**config.mk**
```make
export PLATFORM = asap7
export DESIGN_NAME = alu_result_stage
export DESIGN_NICKNAME = d
export VERILOG_FILES = /design/src/rtl/alu_result_stage.sv
export SDC_FILE = /design/constraint.sdc
export NUM_CORES = 1
export LEC_CHECK = 0
export BUFFER_PORTS_ARGS = -buffer_cell BUFx4_ASAP7_75t_R
export CAP_MARGIN = 40
export CORE_ASPECT_RATIO = 1.4
export CORE_MARGIN = 1.5
export CORE_UTILIZATION = 50
export CORNER = TC
export DETAILED_ROUTE_END_ITERATION = 6
export HOLD_SLACK_MARGIN = 2.0
export PLACE_DENSITY_LB_ADDON = 0.3
export SYNTH_ARGS = -nofsm -noshare
export SYNTH_HDL_FRONTEND = slang
export SYNTH_SLANG_ARGS = --single-unit
```
**constraint.sdc**
```tcl
# times in ps, capacitances in fF
create_clock -name clk -period 240 [get_ports clk]
set_input_delay 24 -clock clk [delete_from_list [all_inputs] [get_ports clk]]
set_output_delay 24 -clock clk [all_outputs]
set_load 1 [all_outputs]
```
**src/rtl/alu_result_stage.sv**
```systemverilog
// Result output stage for the 8-bit ALU units: tags each result with flags and buffers it in a small FIFO.
// Optional even-parity flag per entry is enabled with the ALU_PARITY_FLAG_EN macro.
module alu_result_stage #(
    parameter int WIDTH = 8,
    parameter int DEPTH = 2,
    parameter int OPW   = 3
) (
    input  logic                       clk,
    input  logic                       rst_n,
    input  logic                       flush,
    input  logic                       in_valid,
    output logic                       in_ready,
    input  logic [WIDTH-1:0]           in_result,
    input  logic                       in_carry,
    input  logic [OPW-1:0]             in_op,
    output logic                       out_valid,
    input  logic                       out_ready,
    output logic [WIDTH-1:0]           out_result,
    output logic [OPW-1:0]             out_op,
    output logic                       out_zero,
    output logic                       out_neg,
    output logic                       out_carry,
    output logic                       out_par,
    output logic [$clog2(DEPTH):0]     level
);

    localparam int AW = $clog2(DEPTH);
    localparam int PW = AW + 1;

    logic [PW-1:0]    wr_ptr;
    logic [PW-1:0]    rd_ptr;
    logic [PW-1:0]    level_q;
    logic [AW-1:0]    wr_idx;
    logic [AW-1:0]    rd_idx;
    logic             empty;
    logic             full;
    logic             push;
    logic             pop;

    logic [WIDTH-1:0] mem_result [DEPTH];
    logic [OPW-1:0]   mem_op     [DEPTH];
    logic             mem_carry  [DEPTH];
    logic             mem_zero   [DEPTH];
    logic             mem_neg    [DEPTH];

    assign wr_idx = wr_ptr[AW-1:0];
    assign rd_idx = rd_ptr[AW-1:0];
    assign empty  = (wr_ptr == rd_ptr);
    assign full   = (wr_idx == rd_idx) && (wr_ptr[AW] != rd_ptr[AW]);

    // in_ready depends only on registered pointers, so no out_ready -> in_ready path exists
    assign in_ready  = !full;
    assign out_valid = !empty;
    assign push      = in_valid && !full && !flush;
    assign pop       = !empty && out_ready && !flush;
    assign level     = level_q;

    always_ff @(posedge clk or negedge rst_n) begin
        if (!rst_n) begin
            wr_ptr  <= '0;
            rd_ptr  <= '0;
            level_q <= '0;
        end else if (flush) begin
            wr_ptr  <= '0;
            rd_ptr  <= '0;
            level_q <= '0;
        end else begin
            if (push) wr_ptr <= wr_ptr + PW'(1);
            if (pop)  rd_ptr <= rd_ptr + PW'(1);
            if (push && !pop)      level_q <= level_q + PW'(1);
            else if (pop && !push) level_q <= level_q - PW'(1);
        end
    end

    always_ff @(posedge clk or negedge rst_n) begin
        if (!rst_n) begin
            for (int i = 0; i < DEPTH; i++) begin
                mem_result[i] <= '0;
                mem_op[i]     <= '0;
                mem_carry[i]  <= 1'b0;
                mem_zero[i]   <= 1'b0;
                mem_neg[i]    <= 1'b0;
            end
        end else if (push) begin
            mem_result[wr_idx] <= in_result;
            mem_op[wr_idx]     <= in_op;
            mem_carry[wr_idx]  <= in_carry;
            mem_zero[wr_idx]   <= (in_result == '0);
            mem_neg[wr_idx]    <= in_result[WIDTH-1];
        end
    end

    // Head fields are forced to 0 whenever the FIFO is empty
    assign out_result = empty ? '0   : mem_result[rd_idx];
    assign out_op     = empty ? '0   : mem_op[rd_idx];
    assign out_carry  = empty ? 1'b0 : mem_carry[rd_idx];
    assign out_zero   = empty ? 1'b0 : mem_zero[rd_idx];
    assign out_neg    = empty ? 1'b0 : mem_neg[rd_idx];

`ifdef ALU_PARITY_FLAG_EN
    logic mem_par [DEPTH];

    always_ff @(posedge clk or negedge rst_n) begin
        if (!rst_n) begin
            for (int i = 0; i < DEPTH; i++) mem_par[i] <= 1'b0;
        end else if (push) begin
            mem_par[wr_idx] <= ~^in_result;
        end
    end

    assign out_par = empty ? 1'b0 : mem_par[rd_idx];
`else
    assign out_par = 1'b0;
`endif

endmodule
```
**After elaboration in Yosys (flattened, before gate mapping)**

Cells that the tools add are included.

- Mux-type cells: 38
- Reduce and logical (&&, ||, !) cells: 17
- Magnitude comparators: 3
- Equality and inequality tests: 3
- Bitwise gates (word level): 2
- Add/sub/neg operators: 4

Operators by type and width:

| operator | number |
|---|---|
| $mux W8 | 5 |
| $bwmux W16 | 1 |
| $mux W3 | 5 |
| $mux W2 | 7 |
| $mux W1 | 13 |
| $demux W8 S1 | 1 |
| $logic_and A1 B1 Y1 | 8 |
| $logic_not A8 Y1 | 1 |
| $add A2 B1 Y2 const B | 3 |
| $bwmux W2 | 3 |
| $bwmux W6 | 1 |
| $logic_not A1 Y1 | 5 |
| $ge A2 B2 Y1 const B | 2 |
| $not A1 Y2 | 2 |
| $reduce_bool A2 Y1 | 2 |
| $demux W3 S1 | 1 |
| $reduce_bool A3 Y1 | 1 |
| $eq A2 B2 Y1 | 1 |
| $lt A2 B1 Y1 const B | 1 |
| $sub A2 B1 Y2 const B | 1 |
| $demux W1 S1 | 1 |
| $eq A1 B1 Y1 | 1 |
| $ne A1 B1 Y1 | 1 |

- Input bits: 17
- Register bits after elaboration: 34

**Depth between registers and ports, before layout**

Gate-level depths: netlist of run 1.

- Depth in word-level cells: 10
- Mapped depth: 7
- Depth with buffers taken out: 5

**Least setup slack after synthesis of run 1**

No wires, ideal clock.

- Path kind: register -> register
- Start: register wr_ptr[0]
- End: register mem_zero[0] in the netlist's numbering
- Cell stages (with the launch flop): 8
- Data arrival time: 244.7 ps
- Setup slack: -23.5 ps
- Required time: 221.3 ps
- Clock period less this slack: 263.5 ps
- Path buffers: 2
- Path through: DFFASRHQNx1 > XOR2x1 > OA211x2 > AND2x4 > BUFx12f > BUFx12f > NOR2x1 > AO21x2

- Word-level cells in the longest chain between the ends: 6
- Elaborated cells between the ends (all ways): 12
- Those cells by class: order compare (2); eq/ne (1); mux (3); bitwise (1); reduce/logical (5)

Ends and longest elaborated chain:

| element | line | source |
|---|---|---|
| start, declared | 30 | `logic [PW-1:0] wr_ptr;` |
| start signal, assigned | 68 | `if (push) wr_ptr <= wr_ptr + PW'(1);` |
| $not A1 Y2 | 88 | `mem_zero[wr_idx] <= (in_result == '0);` |
| $ge A2 B2 Y1 (implied by the code) / $lt A2 B1 Y1 (equally long branches) | 88 |  |
| $logic_and A1 B1 Y1 (implied by the code) | 88 |  |
| $mux W1 (implied by the code) | 88 |  |
| $demux W1 S1 | 88 |  |
| $bwmux W2 | 88 |  |
| end signal, assigned by index | 88 |  |
| end, declared | 43 | `logic mem_zero [DEPTH];` |

Several ways; a longest one is shown, not always the timed one.
A chain may end at the register's enable or synchronous reset.

**Worst setup path after layout of run 1**

- Start: register rd_ptr[0]
- End: output out_neg

- Word-level cells in the longest chain between the ends: 5
- Elaborated cells between the ends (all ways): 6
- Those cells by class: eq/ne (1); mux (4); bitwise (1)

Ends and longest elaborated chain:

| element | line | source |
|---|---|---|
| start, declared | 31 | `logic [PW-1:0] rd_ptr;` |
| start signal, assigned | 69 | `if (pop) rd_ptr <= rd_ptr + PW'(1);` |
| $not A1 Y2 (implied by the code) | 98 | `assign out_neg = empty ? 1'b0 : mem_neg[rd_idx];` |
| $mux W1 (implied by the code) (3 in a row) | 98 |  |
| $mux W1 (*) | 98 |  |
| end, declared | 21 | `output logic out_neg,` |

Every way passes the cells marked *; elsewhere a longest branch is shown, timed or not. The select of a mux whose other input is x is not followed.

==> metrics.txt, run 1 <==
# TYPE chip_impl_metric gauge
chip_impl_info{name="run_status",value="finished, violations left"} 1
chip_impl_info{name="violations_in_the_final_reports",value="setup timing"} 1
chip_impl_metric{name="global_routing_m3_resource_utilization",unit="%"} 14.2
chip_impl_metric{name="clock_sinks",unit=""} 32
chip_impl_metric{name="timing.max_slew.rel_slack",unit="%"} 54.2
chip_impl_metric{name="drtPass1Iterations",unit=""} 3
chip_impl_metric{name="cts-buffers-inserted",unit=""} 5
chip_impl_metric{name="post_route_cells_drive_above_1_share",unit="%"} 49.5
chip_impl_info{name="cp-start-kind",value="flop"} 1
chip_impl_metric{name="post-route-worst-setup-slack",unit="ps"} -48.5
chip_impl_metric{name="remaining_drc_errors",unit=""} 0
chip_impl_metric{name="areaGrowthSynthToFinish",unit="%"} 47.2
chip_impl_metric{name="cts.path.max_buffers",unit=""} 2
chip_impl_metric{name="peak_vdd_ir",unit="uV"} 3740
chip_impl_info{name="globalRoute.busiestLayer",value="M3"} 1
chip_impl_metric{name="regArea",unit="um2"} 12.1
chip_impl_metric{name="die-area",unit="um2"} 103
chip_impl_metric{name="synth_async_reset_ratio",unit="%"} 100
chip_impl_metric{name="worst_ep_arrival_time",unit="ps"} 265
chip_impl_metric{name="worst_pin_slew",unit="ps"} 147
chip_impl_metric{name="finalWirelength",unit="um"} 543
chip_impl_metric{name="holdWs",unit="ps"} 6.08
chip_impl_info{name="synthFlopType",value="DFFASRHQNx1_ASAP7_75t_R"} 1
chip_impl_metric{name="setup_viol",unit=""} 48
chip_impl_metric{name="number_of_top_level_design_ports",unit=""} 36
chip_impl_metric{name="portion_of_the_clock_cycle_consumed_by_the_worst_path_in_the_final_layout",unit="%"} 120
chip_impl_metric{name="grtUsageTotal",unit="%"} 6.73
chip_impl_metric{name="cts_max_level",unit=""} 2
chip_impl_metric{name="crit_path_max_fanout",unit=""} 7
chip_impl_metric{name="synth_seq_area_share",unit="%"} 47.9
chip_impl_metric{name="clkSlewWorstSetupHoldPaths",unit="ps"} 31
chip_impl_info{name="grt_setup_unrepaired",value="true"} 1
chip_impl_metric{name="route.antenna.remaining_nets",unit=""} 0
chip_impl_metric{name="synth.lib_cells_used.distinct",unit=""} 27
chip_impl_metric{name="pwr_density_cell",unit="nW/um2"} 18100
chip_impl_info{name="cts_tree",value="done"} 1
chip_impl_metric{name="die_h",unit="um"} 11.4
chip_impl_metric{name="hpwlAfterDp",unit="um"} 326
chip_impl_metric{name="num_antenna_cells",unit=""} 0
chip_impl_metric{name="routed-via-count",unit=""} 1912
chip_impl_metric{name="standard_cell_rows",unit=""} 30
chip_impl_metric{name="m3RoutedLength",unit="um"} 285
chip_impl_metric{name="synth_warnings",unit=""} 1
chip_impl_info{name="cts_root_buffer",value="BUFx2_ASAP7_75t_R"} 1
chip_impl_metric{name="fill_cells",unit=""} 226
chip_impl_metric{name="static-leakage-power",unit="uW"} 0.0319
chip_impl_metric{name="critical_path_required",unit="ps"} 216
chip_impl_metric{name="post_synth_instance_area",unit="um2"} 25.3
chip_impl_metric{name="max_cap_violations",unit=""} 0
chip_impl_metric{name="timing.final.max_slew_violations",unit=""} 0
chip_impl_metric{name="drt_first_iter_violations",unit=""} 23
chip_impl_metric{name="initial_core_util",unit="%"} 52.1
chip_impl_metric{name="grt_start_max_net_pins",unit=""} 33
chip_impl_metric{name="grt_pass1_wl",unit="um"} 879
chip_impl_metric{name="place_congestion",unit=""} 0.514
chip_impl_metric{name="route.layer.m2.wl",unit="um"} 176
chip_impl_metric{name="routed-wl-m4",unit="um"} 60
chip_impl_metric{name="period_minus_slack",unit="ps"} 289
chip_impl_metric{name="syn-mean-instance-area",unit="um2"} 0.146
chip_impl_metric{name="finalHoldViolations",unit=""} 0
chip_impl_metric{name="achievable-frequency",unit="GHz"} 3.47
chip_impl_metric{name="fp.dieW",unit="um"} 9.01
chip_impl_metric{name="avgRoutedWirePerCell",unit="um"} 1.61
chip_impl_metric{name="grt_util_m4",unit="%"} 2.48
chip_impl_info{name="worst_setup_path_end_kind",value="output port"} 1
chip_impl_info{name="path_class",value="flop to output port"} 1
chip_impl_metric{name="ys_seq_elements",unit=""} 32
chip_impl_metric{name="fin_nets",unit=""} 293
chip_impl_metric{name="via_count_of_the_first_global_routing_pass",unit=""} 1873
chip_impl_metric{name="netlist_instances",unit=""} 173
chip_impl_metric{name="post-route-util",unit="%"} 76.7
chip_impl_metric{name="globalRoute.totalOverflow",unit=""} 0
chip_impl_metric{name="global_route.usage.m2",unit="%"} 13.7
chip_impl_metric{name="io_buffer_count",unit=""} 34
chip_impl_metric{name="core",unit="um2"} 48.6
chip_impl_metric{name="post_drt_via_cell_ratio",unit=""} 5.67
chip_impl_info{name="tightest_hold_check_type",value="primary input to flop"} 1
chip_impl_metric{name="clock_skew",unit="ps"} 4.06
chip_impl_metric{name="multiInputGateArea",unit="um2"} 12.3
chip_impl_metric{name="clk-insertion-delay-late",unit="ps"} 51
-- cell families after synthesis --
| group | count (synthesis) | share of synthesized area, % |
|---|---|---|
| buffers and inverters | 32 | 8.81 |
| flip-flops | 32 | 47.9 |
| other | 2 | 0.346 |
| AO/OA/AOI/OAI | 46 | 18.5 |
| XOR/XNOR | 8 | 5.18 |
| AND/OR/NAND/NOR | 53 | 19.2 |
-- power breakdown --
group          total (uW)  internal (uW)  switching (uW)
Clock                 123           69.7            53.8
Combinational         308            192             116
Sequential            244            199            44.2
Total                 675            461             214
-- Yosys cell counts, types with 2 or more instances --
cell	count	area share [%]
BUFx12f_ASAP7_75t_R	2	2.1
AO21x1_ASAP7_75t_R	19	6.6
DFFASRHQNx1_ASAP7_75t_R	32	48
NAND2x1_ASAP7_75t_R	14	4.8
XNOR2x2_ASAP7_75t_R	5	3.2
AO21x2_ASAP7_75t_R	8	3.2
AND2x2_ASAP7_75t_R	5	1.7
OA211x2_ASAP7_75t_R	14	6.5
NOR2x1_ASAP7_75t_R	27	9.3
BUFx6f_ASAP7_75t_R	2	1.2
INVx1_ASAP7_75t_R	22	3.8
OA21x2_ASAP7_75t_R	3	1.2
AND2x4_ASAP7_75t_R	2	1.2
BUFx2_ASAP7_75t_R	5	1.4
-- stage by stage --
stage               power, uW  setup TNS [ps]  instance area, um2  setup WS, ps  cells
floorplan                 412            -364                26.7         -21.3    204
global placement          484            -328                31.7         -13.3    299
detailed placement        487            -463                31.7         -16.7    299
CTS                       653           -1549                36.1         -50.9    332
global route              698           -2216                37.3         -57.6    337
finish                    675           -1857                37.3         -48.5    337
-- worst paths after layout --
path	endpoint	cells after the start	startpoint	slack (ps)
worst max-delay path	out_neg	6	rd_ptr[0]$_DFFE_PN0P_	-49
worst min-delay path	wr_ptr[1]$_DFFE_PN0P_	3	flush	6
worst max register to register	level[1]$_DFFE_PN0P_	7	rd_ptr[0]$_DFFE_PN0P_	-45
worst min register to register	mem_result[10]$_DFFE_PN0P_	2	mem_result[10]$_DFFE_PN0P_	75
max in group asynchronous	mem_result[10]$_DFFE_PN0P_	3	rst_n	172
min in group asynchronous	mem_result[4]$_DFFE_PN0P_	3	rst_n	27
-- critical path: stages (launching register included) --
cell	delay, ps
DFFASRHQNx1_ASAP7_75t_R	69
XNOR2x2_ASAP7_75t_R	36
AND2x4_ASAP7_75t_R	22
INVx4_ASAP7_75t_R	8
BUFx6f_ASAP7_75t_R	18
OA211x2_ASAP7_75t_R	39
BUFx4f_ASAP7_75t_R	20
-- what timing repair did --
item / CTS / global route
setup endpoints to repair: 47 / 48
pin swaps: 10 / 7
setup buffers: 7 / 4
resized for setup: 44 / 16
hold buffers: 14 / 0
gates cloned: 5 / 1
endpoints found under the hold margin: 56 / 0
-- sequential cells by signal, indices dropped and copies added (netlist names) --
name,flops
mem_carry,2
level,2
rd_ptr,2
mem_neg,2
mem_op,6
wr_ptr,2
mem_zero,2
mem_result,14
-- layer usage --
metal  share of wire (%)  up-vias
M1                     -      728
M2                    32     1043
M3                    52      121
M4                    11       20
M5                   3.9        0
M6                     0        0
M7                     0        -
-- cell usage in the layout (no fill, tap or decap), types with 2 or more instances in the layout --
cell,count
BUFx10_ASAP7_75t_R,2
AND2x6_ASAP7_75t_R,2
BUFx4_ASAP7_75t_R,18
TIEHIx1_ASAP7_75t_R,32
DFFASRHQNx1_ASAP7_75t_R,32
BUFx4f_ASAP7_75t_R,4
BUFx3_ASAP7_75t_R,14
NOR2x2_ASAP7_75t_R,12
BUFx2_ASAP7_75t_R,19
INVx1_ASAP7_75t_R,19
AND2x2_ASAP7_75t_R,3
AND2x4_ASAP7_75t_R,6
XNOR2x2_ASAP7_75t_R,5
BUFx6f_ASAP7_75t_R,21
OA21x2_ASAP7_75t_R,3
AO21x1_ASAP7_75t_R,19
OA211x2_ASAP7_75t_R,14
NOR2x1_ASAP7_75t_R,15
NAND2x1_ASAP7_75t_R,14
AO21x2_ASAP7_75t_R,8
-- area by class of cell --
type                       count  share of cell area, %
clock buffer                   8                   2.54
tie                           33                   3.87
inverter                      22                   2.82
multi-input combinational    111                   33.1
sequential                    32                   32.6
tap                           60                   4.70
timing repair buffer          71                   20.4
No activity file was read; power rests on OpenSTA's default activity.
==> inputs of run 2 (changes only) <==
--- a/config.mk
+++ b/config.mk
@@ -5,11 +5,12 @@
 export SDC_FILE = /design/constraint.sdc
 export NUM_CORES = 1
 export LEC_CHECK = 0
+export ABC_CLOCK_PERIOD_IN_PS = 240
 export BUFFER_PORTS_ARGS = -buffer_cell BUFx4_ASAP7_75t_R
 export CAP_MARGIN = 40
 export CORE_ASPECT_RATIO = 1.4
 export CORE_MARGIN = 1.5
-export CORE_UTILIZATION = 50
+export CORE_UTILIZATION = 25
 export CORNER = TC
 export DETAILED_ROUTE_END_ITERATION = 6
 export HOLD_SLACK_MARGIN = 2.0
==> run 2 against run 1 <==
  * Clock skew decreased by 1.3 ps
  * First-iteration DRC count rose by 39%
  * Critical endpoint unchanged
  * Combinational power increased by 1%
  * Sequential power is essentially flat
  * Largest power group unchanged
  * Sequential cell count did not move
  * Critical path depth is the same
  * The run still ends with setup timing unresolved
  * Critical path type unchanged
  * Non-clock buffer count increased by 2
  * Wire length rose by 11%
==> metrics.txt, run 2 (synthesized netlist as in run 1, its figures left out) <==
# TYPE chip_impl_metric gauge
chip_impl_metric{name="timing.final.max_slew_violations",unit=""} 0
chip_impl_metric{name="peak_vdd_ir",unit="uV"} 4860
chip_impl_metric{name="grt_start_max_net_pins",unit=""} 33
chip_impl_metric{name="stdcell_area",unit="um2"} 38.1
chip_impl_info{name="registers.top_by_ff_count",value="mem_result"} 1
chip_impl_metric{name="standard_cell_rows",unit=""} 43
chip_impl_metric{name="cts.path.max_buffers",unit=""} 2
chip_impl_metric{name="remaining_drc_errors",unit=""} 0
chip_impl_metric{name="setup_viol",unit=""} 47
chip_impl_metric{name="finalWirelength",unit="um"} 602
chip_impl_metric{name="routed-wl-m4",unit="um"} 55
chip_impl_metric{name="clock_skew",unit="ps"} 2.78
chip_impl_metric{name="largest_reg_flops",unit=""} 14
chip_impl_metric{name="fin_nets",unit=""} 296
chip_impl_metric{name="post_drt_via_cell_ratio",unit=""} 5.24
chip_impl_metric{name="clkSlewWorstSetupHoldPaths",unit="ps"} 20
chip_impl_metric{name="fill_cells",unit=""} 529
chip_impl_info{name="worst_setup_path_end_kind",value="output port"} 1
chip_impl_metric{name="io_buffer_count",unit=""} 34
chip_impl_metric{name="cts_max_level",unit=""} 2
chip_impl_metric{name="core",unit="um2"} 98.4
chip_impl_metric{name="crit_path_max_fanout",unit=""} 5
chip_impl_info{name="tightest_hold_check_type",value="primary input to flop"} 1
chip_impl_metric{name="num_antenna_cells",unit=""} 0
chip_impl_metric{name="place_congestion",unit=""} 0.487
chip_impl_metric{name="portion_of_the_clock_cycle_consumed_by_the_worst_path_in_the_final_layout",unit="%"} 121
chip_impl_metric{name="globalRoute.totalOverflow",unit=""} 0
chip_impl_metric{name="post_route_cells_drive_above_1_share",unit="%"} 47.9
chip_impl_info{name="path_class",value="flop to output port"} 1
chip_impl_metric{name="routed-via-count",unit=""} 1917
chip_impl_metric{name="initial_core_util",unit="%"} 25.7
chip_impl_metric{name="drtPass1Iterations",unit=""} 3
chip_impl_metric{name="fp.dieW",unit="um"} 11.5
chip_impl_metric{name="worst_pin_slew",unit="ps"} 150
chip_impl_metric{name="post-route-worst-setup-slack",unit="ps"} -49.3
chip_impl_metric{name="achievable-frequency",unit="GHz"} 3.46
chip_impl_metric{name="post-route-util",unit="%"} 38.7
chip_impl_info{name="run_status",value="finished, violations left"} 1
chip_impl_metric{name="die_h",unit="um"} 14.9
chip_impl_metric{name="die-area",unit="um2"} 171
chip_impl_metric{name="route.antenna.remaining_nets",unit=""} 0
chip_impl_metric{name="route.layer.m2.wl",unit="um"} 223
chip_impl_metric{name="clk-insertion-delay-late",unit="ps"} 54
chip_impl_metric{name="finalHoldViolations",unit=""} 0
chip_impl_metric{name="drt_first_iter_violations",unit=""} 32
chip_impl_metric{name="detailed_place.area",unit="um2"} 32.3
chip_impl_metric{name="m3RoutedLength",unit="um"} 303
chip_impl_metric{name="hpwlAfterDp",unit="um"} 363
chip_impl_info{name="mostFrequentLayoutCells",value="DFFASRHQNx1_ASAP7_75t_R (32), TIEHIx1_ASAP7_75t_R (32), BUFx4_ASAP7_75t_R (24)"} 1
chip_impl_metric{name="avgRoutedWirePerCell",unit="um"} 1.64
chip_impl_metric{name="pwr_density_cell",unit="nW/um2"} 18200
chip_impl_info{name="cp-start-kind",value="flop"} 1
chip_impl_metric{name="period_minus_slack",unit="ps"} 289
chip_impl_info{name="violations_in_the_final_reports",value="setup timing"} 1
chip_impl_metric{name="cts-buffers-inserted",unit=""} 5
chip_impl_metric{name="setup-tns-final",unit="ps"} -1788
chip_impl_metric{name="clock_sinks",unit=""} 32
chip_impl_metric{name="timing.max_slew.rel_slack",unit="%"} 53.3
chip_impl_metric{name="static-leakage-power",unit="uW"} 0.0320
chip_impl_metric{name="max_cap_violations",unit=""} 0
chip_impl_info{name="cts_tree",value="done"} 1
chip_impl_metric{name="critical_path_required",unit="ps"} 216
chip_impl_metric{name="number_of_top_level_design_ports",unit=""} 36
chip_impl_metric{name="grt_pass1_wl",unit="um"} 930
chip_impl_info{name="grt_setup_unrepaired",value="true"} 1
chip_impl_metric{name="areaGrowthSynthToFinish",unit="%"} 50.5
chip_impl_metric{name="via_count_of_the_first_global_routing_pass",unit=""} 1830
chip_impl_metric{name="worst_ep_arrival_time",unit="ps"} 265
chip_impl_info{name="cts_root_buffer",value="BUFx4_ASAP7_75t_R"} 1
chip_impl_metric{name="grtUsageTotal",unit="%"} 4.24
chip_impl_info{name="largest_registers",value="mem_result (14), mem_op (6)"} 1
==> run 2: worst paths after layout <==
path | startpoint | end | slack (ps) | depth (start not counted)
hold / removal | flush | wr_ptr[1]$_DFFE_PN0P_ | 7 | 3
min in group asynchronous | rst_n | level[0]$_DFFE_PN0P_ | 26 | 3
setup / recovery | rd_ptr[0]$_DFFE_PN0P_ | out_neg | -49 | 6
setup reg to reg | rd_ptr[0]$_DFFE_PN0P_ | level[1]$_DFFE_PN0P_ | -42 | 7
hold reg to reg | mem_result[11]$_DFFE_PN0P_ | mem_result[11]$_DFFE_PN0P_ | 76 | 2
max in group asynchronous | rst_n | mem_result[12]$_DFFE_PN0P_ | 177 | 3
==> run 2: final cells by class <==
cell class / instances / area [um2] / share of cell area [%]
multi-input cells: 112 / 12.1 / 31.8
repair buffers: 73 / 7.77 / 20.4
well taps: 86 / 2.51 / 6.58
tie cells: 33 / 1.44 / 3.79
clock buffers: 8 / 1.09 / 2.87
flip-flops and latches: 32 / 12.1 / 31.9
inverters: 22 / 1.02 / 2.68
==> run 2: metal layers <==
| metal | GRT usage [%] | vias up | part of all wire (%) |
|---|---|---|---|
| M7 | 0 | - | 0 |
| M3 | 8.68 | 93 | 50 |
| M2 | 8.61 | 1068 | 37 |
| M6 | 0 | 0 | 0 |
| M5 | 1.40 | 0 | 3.3 |
| M4 | 1.95 | 20 | 9.1 |
| M1 | - | 736 | - |
==> run 2: through the flow <==
stage | setup WS (ps) | std cells | power [uW] | hold slack (ps)
5_1_grt | -56.5 | 366 | 720 | 5.92
3_5_place_dp | -19.0 | 323 | 491 | 42.7
6_report | -49.3 | 366 | 694 | 7.08
4_1_cts | -50.6 | 362 | 684 | 5.46
3_3_place_gp | -16.8 | 323 | 490 | 42.6
2_1_floorplan | -21.3 | 204 | 412 | 2.84
==> run 2: power by group <==
| part | switching [uW] | internal [uW] | total, uW | leakage (uW) |
|---|---|---|---|---|
| Combinational | 115 | 196 | 312 | 0.0252 |
| Sequential | 42.9 | 200 | 243 | 0.00537 |
| Clock | 53.7 | 86.1 | 140 | 0.00145 |
==> run 2: critical path, cell delays in order, from the launching register on <==
cell and delay [ps]:
DFFASRHQNx1_ASAP7_75t_R 65, XNOR2x2_ASAP7_75t_R 35, AND2x4_ASAP7_75t_R 22, INVx4_ASAP7_75t_R 9, BUFx6f_ASAP7_75t_R 18, OA211x2_ASAP7_75t_R 40
BUFx4f_ASAP7_75t_R 20
==> run 2: timing repair <==
action | in CTS | in global routing
resized for setup | 43 | 8
setup buffers | 11 | 2
endpoints found under the setup margin | 46 | 47
gates cloned | 6 | 2
hold buffers | 14 | 0
hold endpoints to repair | 56 | 0
pin swaps | 11 | 6
==> inputs of run 3 (changes only) <==
--- a/config.mk
+++ b/config.mk
@@ -5,7 +5,7 @@
 export SDC_FILE = /design/constraint.sdc
 export NUM_CORES = 1
 export LEC_CHECK = 0
-export ABC_CLOCK_PERIOD_IN_PS = 240
+export ABC_CLOCK_PERIOD_IN_PS = 370
 export BUFFER_PORTS_ARGS = -buffer_cell BUFx4_ASAP7_75t_R
 export CAP_MARGIN = 40
 export CORE_ASPECT_RATIO = 1.4
@@ -15,6 +15,7 @@
 export DETAILED_ROUTE_END_ITERATION = 6
 export HOLD_SLACK_MARGIN = 2.0
 export PLACE_DENSITY_LB_ADDON = 0.3
+export RECOVER_POWER = 25
 export SYNTH_ARGS = -nofsm -noshare
 export SYNTH_HDL_FRONTEND = slang
 export SYNTH_SLANG_ARGS = --single-unit
==> constraint.sdc (replaced) <==
# times in ps, capacitances in fF
create_clock -name clk -period 370 [get_ports clk]
set_input_delay 37 -clock clk [delete_from_list [all_inputs] [get_ports clk]]
set_output_delay 37 -clock clk [all_outputs]
set_load 1 [all_outputs]
==> run 3 against run 2 <==
  * The run now ends clean
  * Cell count decreased by 11%
  * Die area unchanged
  * Critical path depth decreased by 1
  * Global-route usage decreased by 0.64 points
  * Register-to-register slack improved by 140 ps
==> metrics.txt, run 3 (synthesized netlist as in run 1, its figures left out) <==
# TYPE chip_impl_metric gauge
chip_impl_info{name="run_status",value="finished, final reports clean"} 1
chip_impl_metric{name="io_buffer_count",unit=""} 34
chip_impl_metric{name="cts.path.max_buffers",unit=""} 2
chip_impl_metric{name="core",unit="um2"} 98.4
chip_impl_metric{name="worst_pin_slew",unit="ps"} 150
chip_impl_metric{name="power_switching_share",unit="%"} 31.9
chip_impl_metric{name="num_antenna_cells",unit=""} 0
chip_impl_metric{name="finalHoldViolations",unit=""} 0
chip_impl_metric{name="grt_start_max_net_pins",unit=""} 33
chip_impl_metric{name="peak_vdd_ir",unit="uV"} 1970
chip_impl_metric{name="post_cts_resized",unit=""} 0
chip_impl_metric{name="holdWs",unit="ps"} 9.18
chip_impl_metric{name="via_count_of_the_first_global_routing_pass",unit=""} 1607
chip_impl_metric{name="clk-insertion-delay-late",unit="ps"} 55
chip_impl_metric{name="m3RoutedLength",unit="um"} 244
chip_impl_metric{name="critical-path-max-stage-delay",unit="ps"} 83
chip_impl_info{name="crit_chain",value="XNOR2x2 > AND2x2 > INVx1 > OA211x2 > BUFx4"} 1
chip_impl_metric{name="grt_pass1_wl",unit="um"} 794
chip_impl_info{name="mostFrequentLayoutCells",value="BUFx4_ASAP7_75t_R (38), DFFASRHQNx1_ASAP7_75t_R (32), TIEHIx1_ASAP7_75t_R (32)"} 1
chip_impl_info{name="min_from",value="in_op[0]"} 1
chip_impl_info{name="regToRegEndpoint",value="mem_result[3]$_DFFE_PN0P_"} 1
chip_impl_info{name="cp-start-kind",value="flop"} 1
chip_impl_info{name="regToRegStartpoint",value="wr_ptr[0]$_DFFE_PN0P_"} 1
chip_impl_metric{name="critical_path_buf_inv_count",unit=""} 2
chip_impl_info{name="path_class",value="flop to output port"} 1
chip_impl_metric{name="route.antenna.remaining_nets",unit=""} 0
chip_impl_info{name="largest_registers",value="mem_result (14), mem_op (6)"} 1
chip_impl_metric{name="areaGrowthSynthToFinish",unit="%"} 27.9
chip_impl_metric{name="p_seq_share",unit="%"} 41.1
chip_impl_metric{name="drt_first_iter_violations",unit=""} 5
chip_impl_info{name="cts_root_buffer",value="BUFx4_ASAP7_75t_R"} 1
chip_impl_metric{name="place_congestion",unit=""} 0.490
chip_impl_metric{name="power.internal",unit="uW"} 258
chip_impl_info{name="grt_setup_unrepaired",value="false"} 1
chip_impl_info{name="min_to",value="mem_op[0]$_DFFE_PN0P_"} 1
chip_impl_metric{name="portion_of_the_clock_cycle_consumed_by_the_worst_path_in_the_final_layout",unit="%"} 95.7
chip_impl_info{name="registers.top_by_ff_count",value="mem_result"} 1
chip_impl_metric{name="hpwlAfterDp",unit="um"} 348
chip_impl_metric{name="setup.reg_to_reg.worst_slack",unit="ps"} 99
chip_impl_metric{name="setup_viol",unit=""} 0
chip_impl_metric{name="ff2ff_path_depth",unit=""} 5
chip_impl_metric{name="clock_skew",unit="ps"} 3.74
chip_impl_metric{name="globalRoute.totalOverflow",unit=""} 0
chip_impl_metric{name="number_of_top_level_design_ports",unit=""} 36
chip_impl_metric{name="cts-buffers-inserted",unit=""} 5
chip_impl_info{name="layout.cells.most_common",value="BUFx4_ASAP7_75t_R"} 1
chip_impl_metric{name="fin_nets",unit=""} 254
chip_impl_metric{name="setup-tns-final",unit="ps"} 0
chip_impl_metric{name="drtPass1Iterations",unit=""} 3
chip_impl_metric{name="standard_cell_rows",unit=""} 43
chip_impl_metric{name="grtUsageTotal",unit="%"} 3.60
chip_impl_metric{name="static-leakage-power",unit="uW"} 0.0222
chip_impl_metric{name="p_comb_share",unit="%"} 39.1
chip_impl_metric{name="routed-wl-m4",unit="um"} 44
chip_impl_metric{name="max_cap_violations",unit=""} 0
chip_impl_metric{name="routed-via-count",unit=""} 1675
chip_impl_metric{name="post_drt_via_cell_ratio",unit=""} 5.17
chip_impl_metric{name="die-area",unit="um2"} 171
chip_impl_metric{name="avgRoutedWirePerCell",unit="um"} 1.55
chip_impl_info{name="cts_tree",value="done"} 1
chip_impl_metric{name="pwr_density_cell",unit="nW/um2"} 11700
chip_impl_metric{name="worst_ep_arrival_time",unit="ps"} 317
chip_impl_metric{name="clock_sinks",unit=""} 32
chip_impl_metric{name="fp.dieW",unit="um"} 11.5
chip_impl_metric{name="clkSlewWorstSetupHoldPaths",unit="ps"} 22
chip_impl_metric{name="remaining_drc_errors",unit=""} 0
chip_impl_metric{name="period_minus_slack",unit="ps"} 354
chip_impl_info{name="tightest_hold_check_type",value="primary input to flop"} 1
chip_impl_info{name="crit_slowest_cell",value="DFFASRHQNx1_ASAP7_75t_R"} 1
chip_impl_metric{name="timing.final.max_slew_violations",unit=""} 0
chip_impl_metric{name="timing.max_slew.rel_slack",unit="%"} 53.1
chip_impl_metric{name="post_route_cells_drive_above_1_share",unit="%"} 34.9
chip_impl_metric{name="initial_core_util",unit="%"} 25.7
chip_impl_metric{name="achievable-frequency",unit="GHz"} 2.82
chip_impl_metric{name="cts_max_level",unit=""} 2
chip_impl_metric{name="hold_depth",unit=""} 2
chip_impl_metric{name="power.net_switching",unit="uW"} 121
chip_impl_metric{name="critical_path_required",unit="ps"} 333
chip_impl_metric{name="crit_path_max_fanout",unit=""} 14
chip_impl_metric{name="largest_reg_flops",unit=""} 14
chip_impl_metric{name="route.layer.m2.wl",unit="um"} 187
chip_impl_metric{name="finalWirelength",unit="um"} 501
chip_impl_metric{name="power.share.clock",unit="%"} 19.9
chip_impl_info{name="worst_setup_path_end_kind",value="output port"} 1
chip_impl_info{name="critPathTopFamily",value="flip-flops"} 1
chip_impl_metric{name="die_h",unit="um"} 14.9
-- run 3: changes by cell type in the layout (fill, tap and decap cells not counted), moves of 2 or more --
cell / change
AND2x4_ASAP7_75t_R: -4
BUFx3_ASAP7_75t_R: -15
INVx1_ASAP7_75t_R: +2
BUFx6f_ASAP7_75t_R: -21
AND2x6_ASAP7_75t_R: -2
NOR2x1_ASAP7_75t_R: +7
BUFx4f_ASAP7_75t_R: -3
NOR2x2_ASAP7_75t_R: -7
BUFx4_ASAP7_75t_R: +14
BUFx2_ASAP7_75t_R: -11
-- run 3: routing by layer --
metal | vias up | GRT usage [%] | part of all wire [%]
M5 | 0 | 1.52 | 5.0
M3 | 69 | 7.30 | 49
M6 | 0 | 0 | 0
M1 | 648 | - | -
M4 | 23 | 1.77 | 8.8
M2 | 935 | 6.99 | 37
M7 | - | 0 | 0
-- run 3: how the worst max path moves through the flow --
stage	from	to	slack (ps)	cells after the start
after floorplan	wr_ptr[0]$_DFFE_PN0P_	out_result[7]	96	6
after global placement	wr_ptr[0]$_DFFE_PN0P_	out_result[7]	72	5
after detailed placement	wr_ptr[0]$_DFFE_PN0P_	out_result[7]	72	5
after CTS	wr_ptr[0]$_DFFE_PN0P_	out_result[7]	10	5
after global routing	wr_ptr[0]$_DFFE_PN0P_	out_neg	0.3	5
final	wr_ptr[0]$_DFFE_PN0P_	out_result[7]	16	5
-- run 3: metrics by stage --
step	util (%)	area, um2	setup WS, ps	power, uW	cells
after floorplan	-	26.7	96.0	267	204
after global placement	32.0	31.5	72.4	308	315
after detailed placement	32.0	31.5	71.6	308	315
after CTS	32.9	32.4	10.2	384	324
after global routing	32.9	32.4	0.333	395	324
final	32.9	32.4	15.8	379	324
-- run 3: what timing repair did --
item                      4_1_cts  5_1_grt
hold endpoints to repair       32        0
hold buffers                    1        0
setup buffers                   0        0
-- run 3: power groups by stage --
stage / registers (uW) / clock network, uW / logic (uW)
2_1_floorplan: 156 / 0 / 111
3_3_place_gp: 158 / 0 / 150
3_5_place_dp: 158 / 0 / 150
4_1_cts: 156 / 77.0 / 151
5_1_grt: 158 / 79.8 / 157
6_report: 155 / 75.2 / 148
-- run 3: layout make-up --
class / instances / area [um2]
Sequential cell: 32 / 12.1
Clock inverter: 1 / 0.0729
Tap cell: 86 / 2.51
Tie cell: 33 / 1.44
Clock buffer: 7 / 0.787
Fill cell: 507 / 66.1
Timing Repair Buffer: 36 / 3.60
Inverter: 22 / 0.962
Multi-Input combinational cell: 107 / 10.9
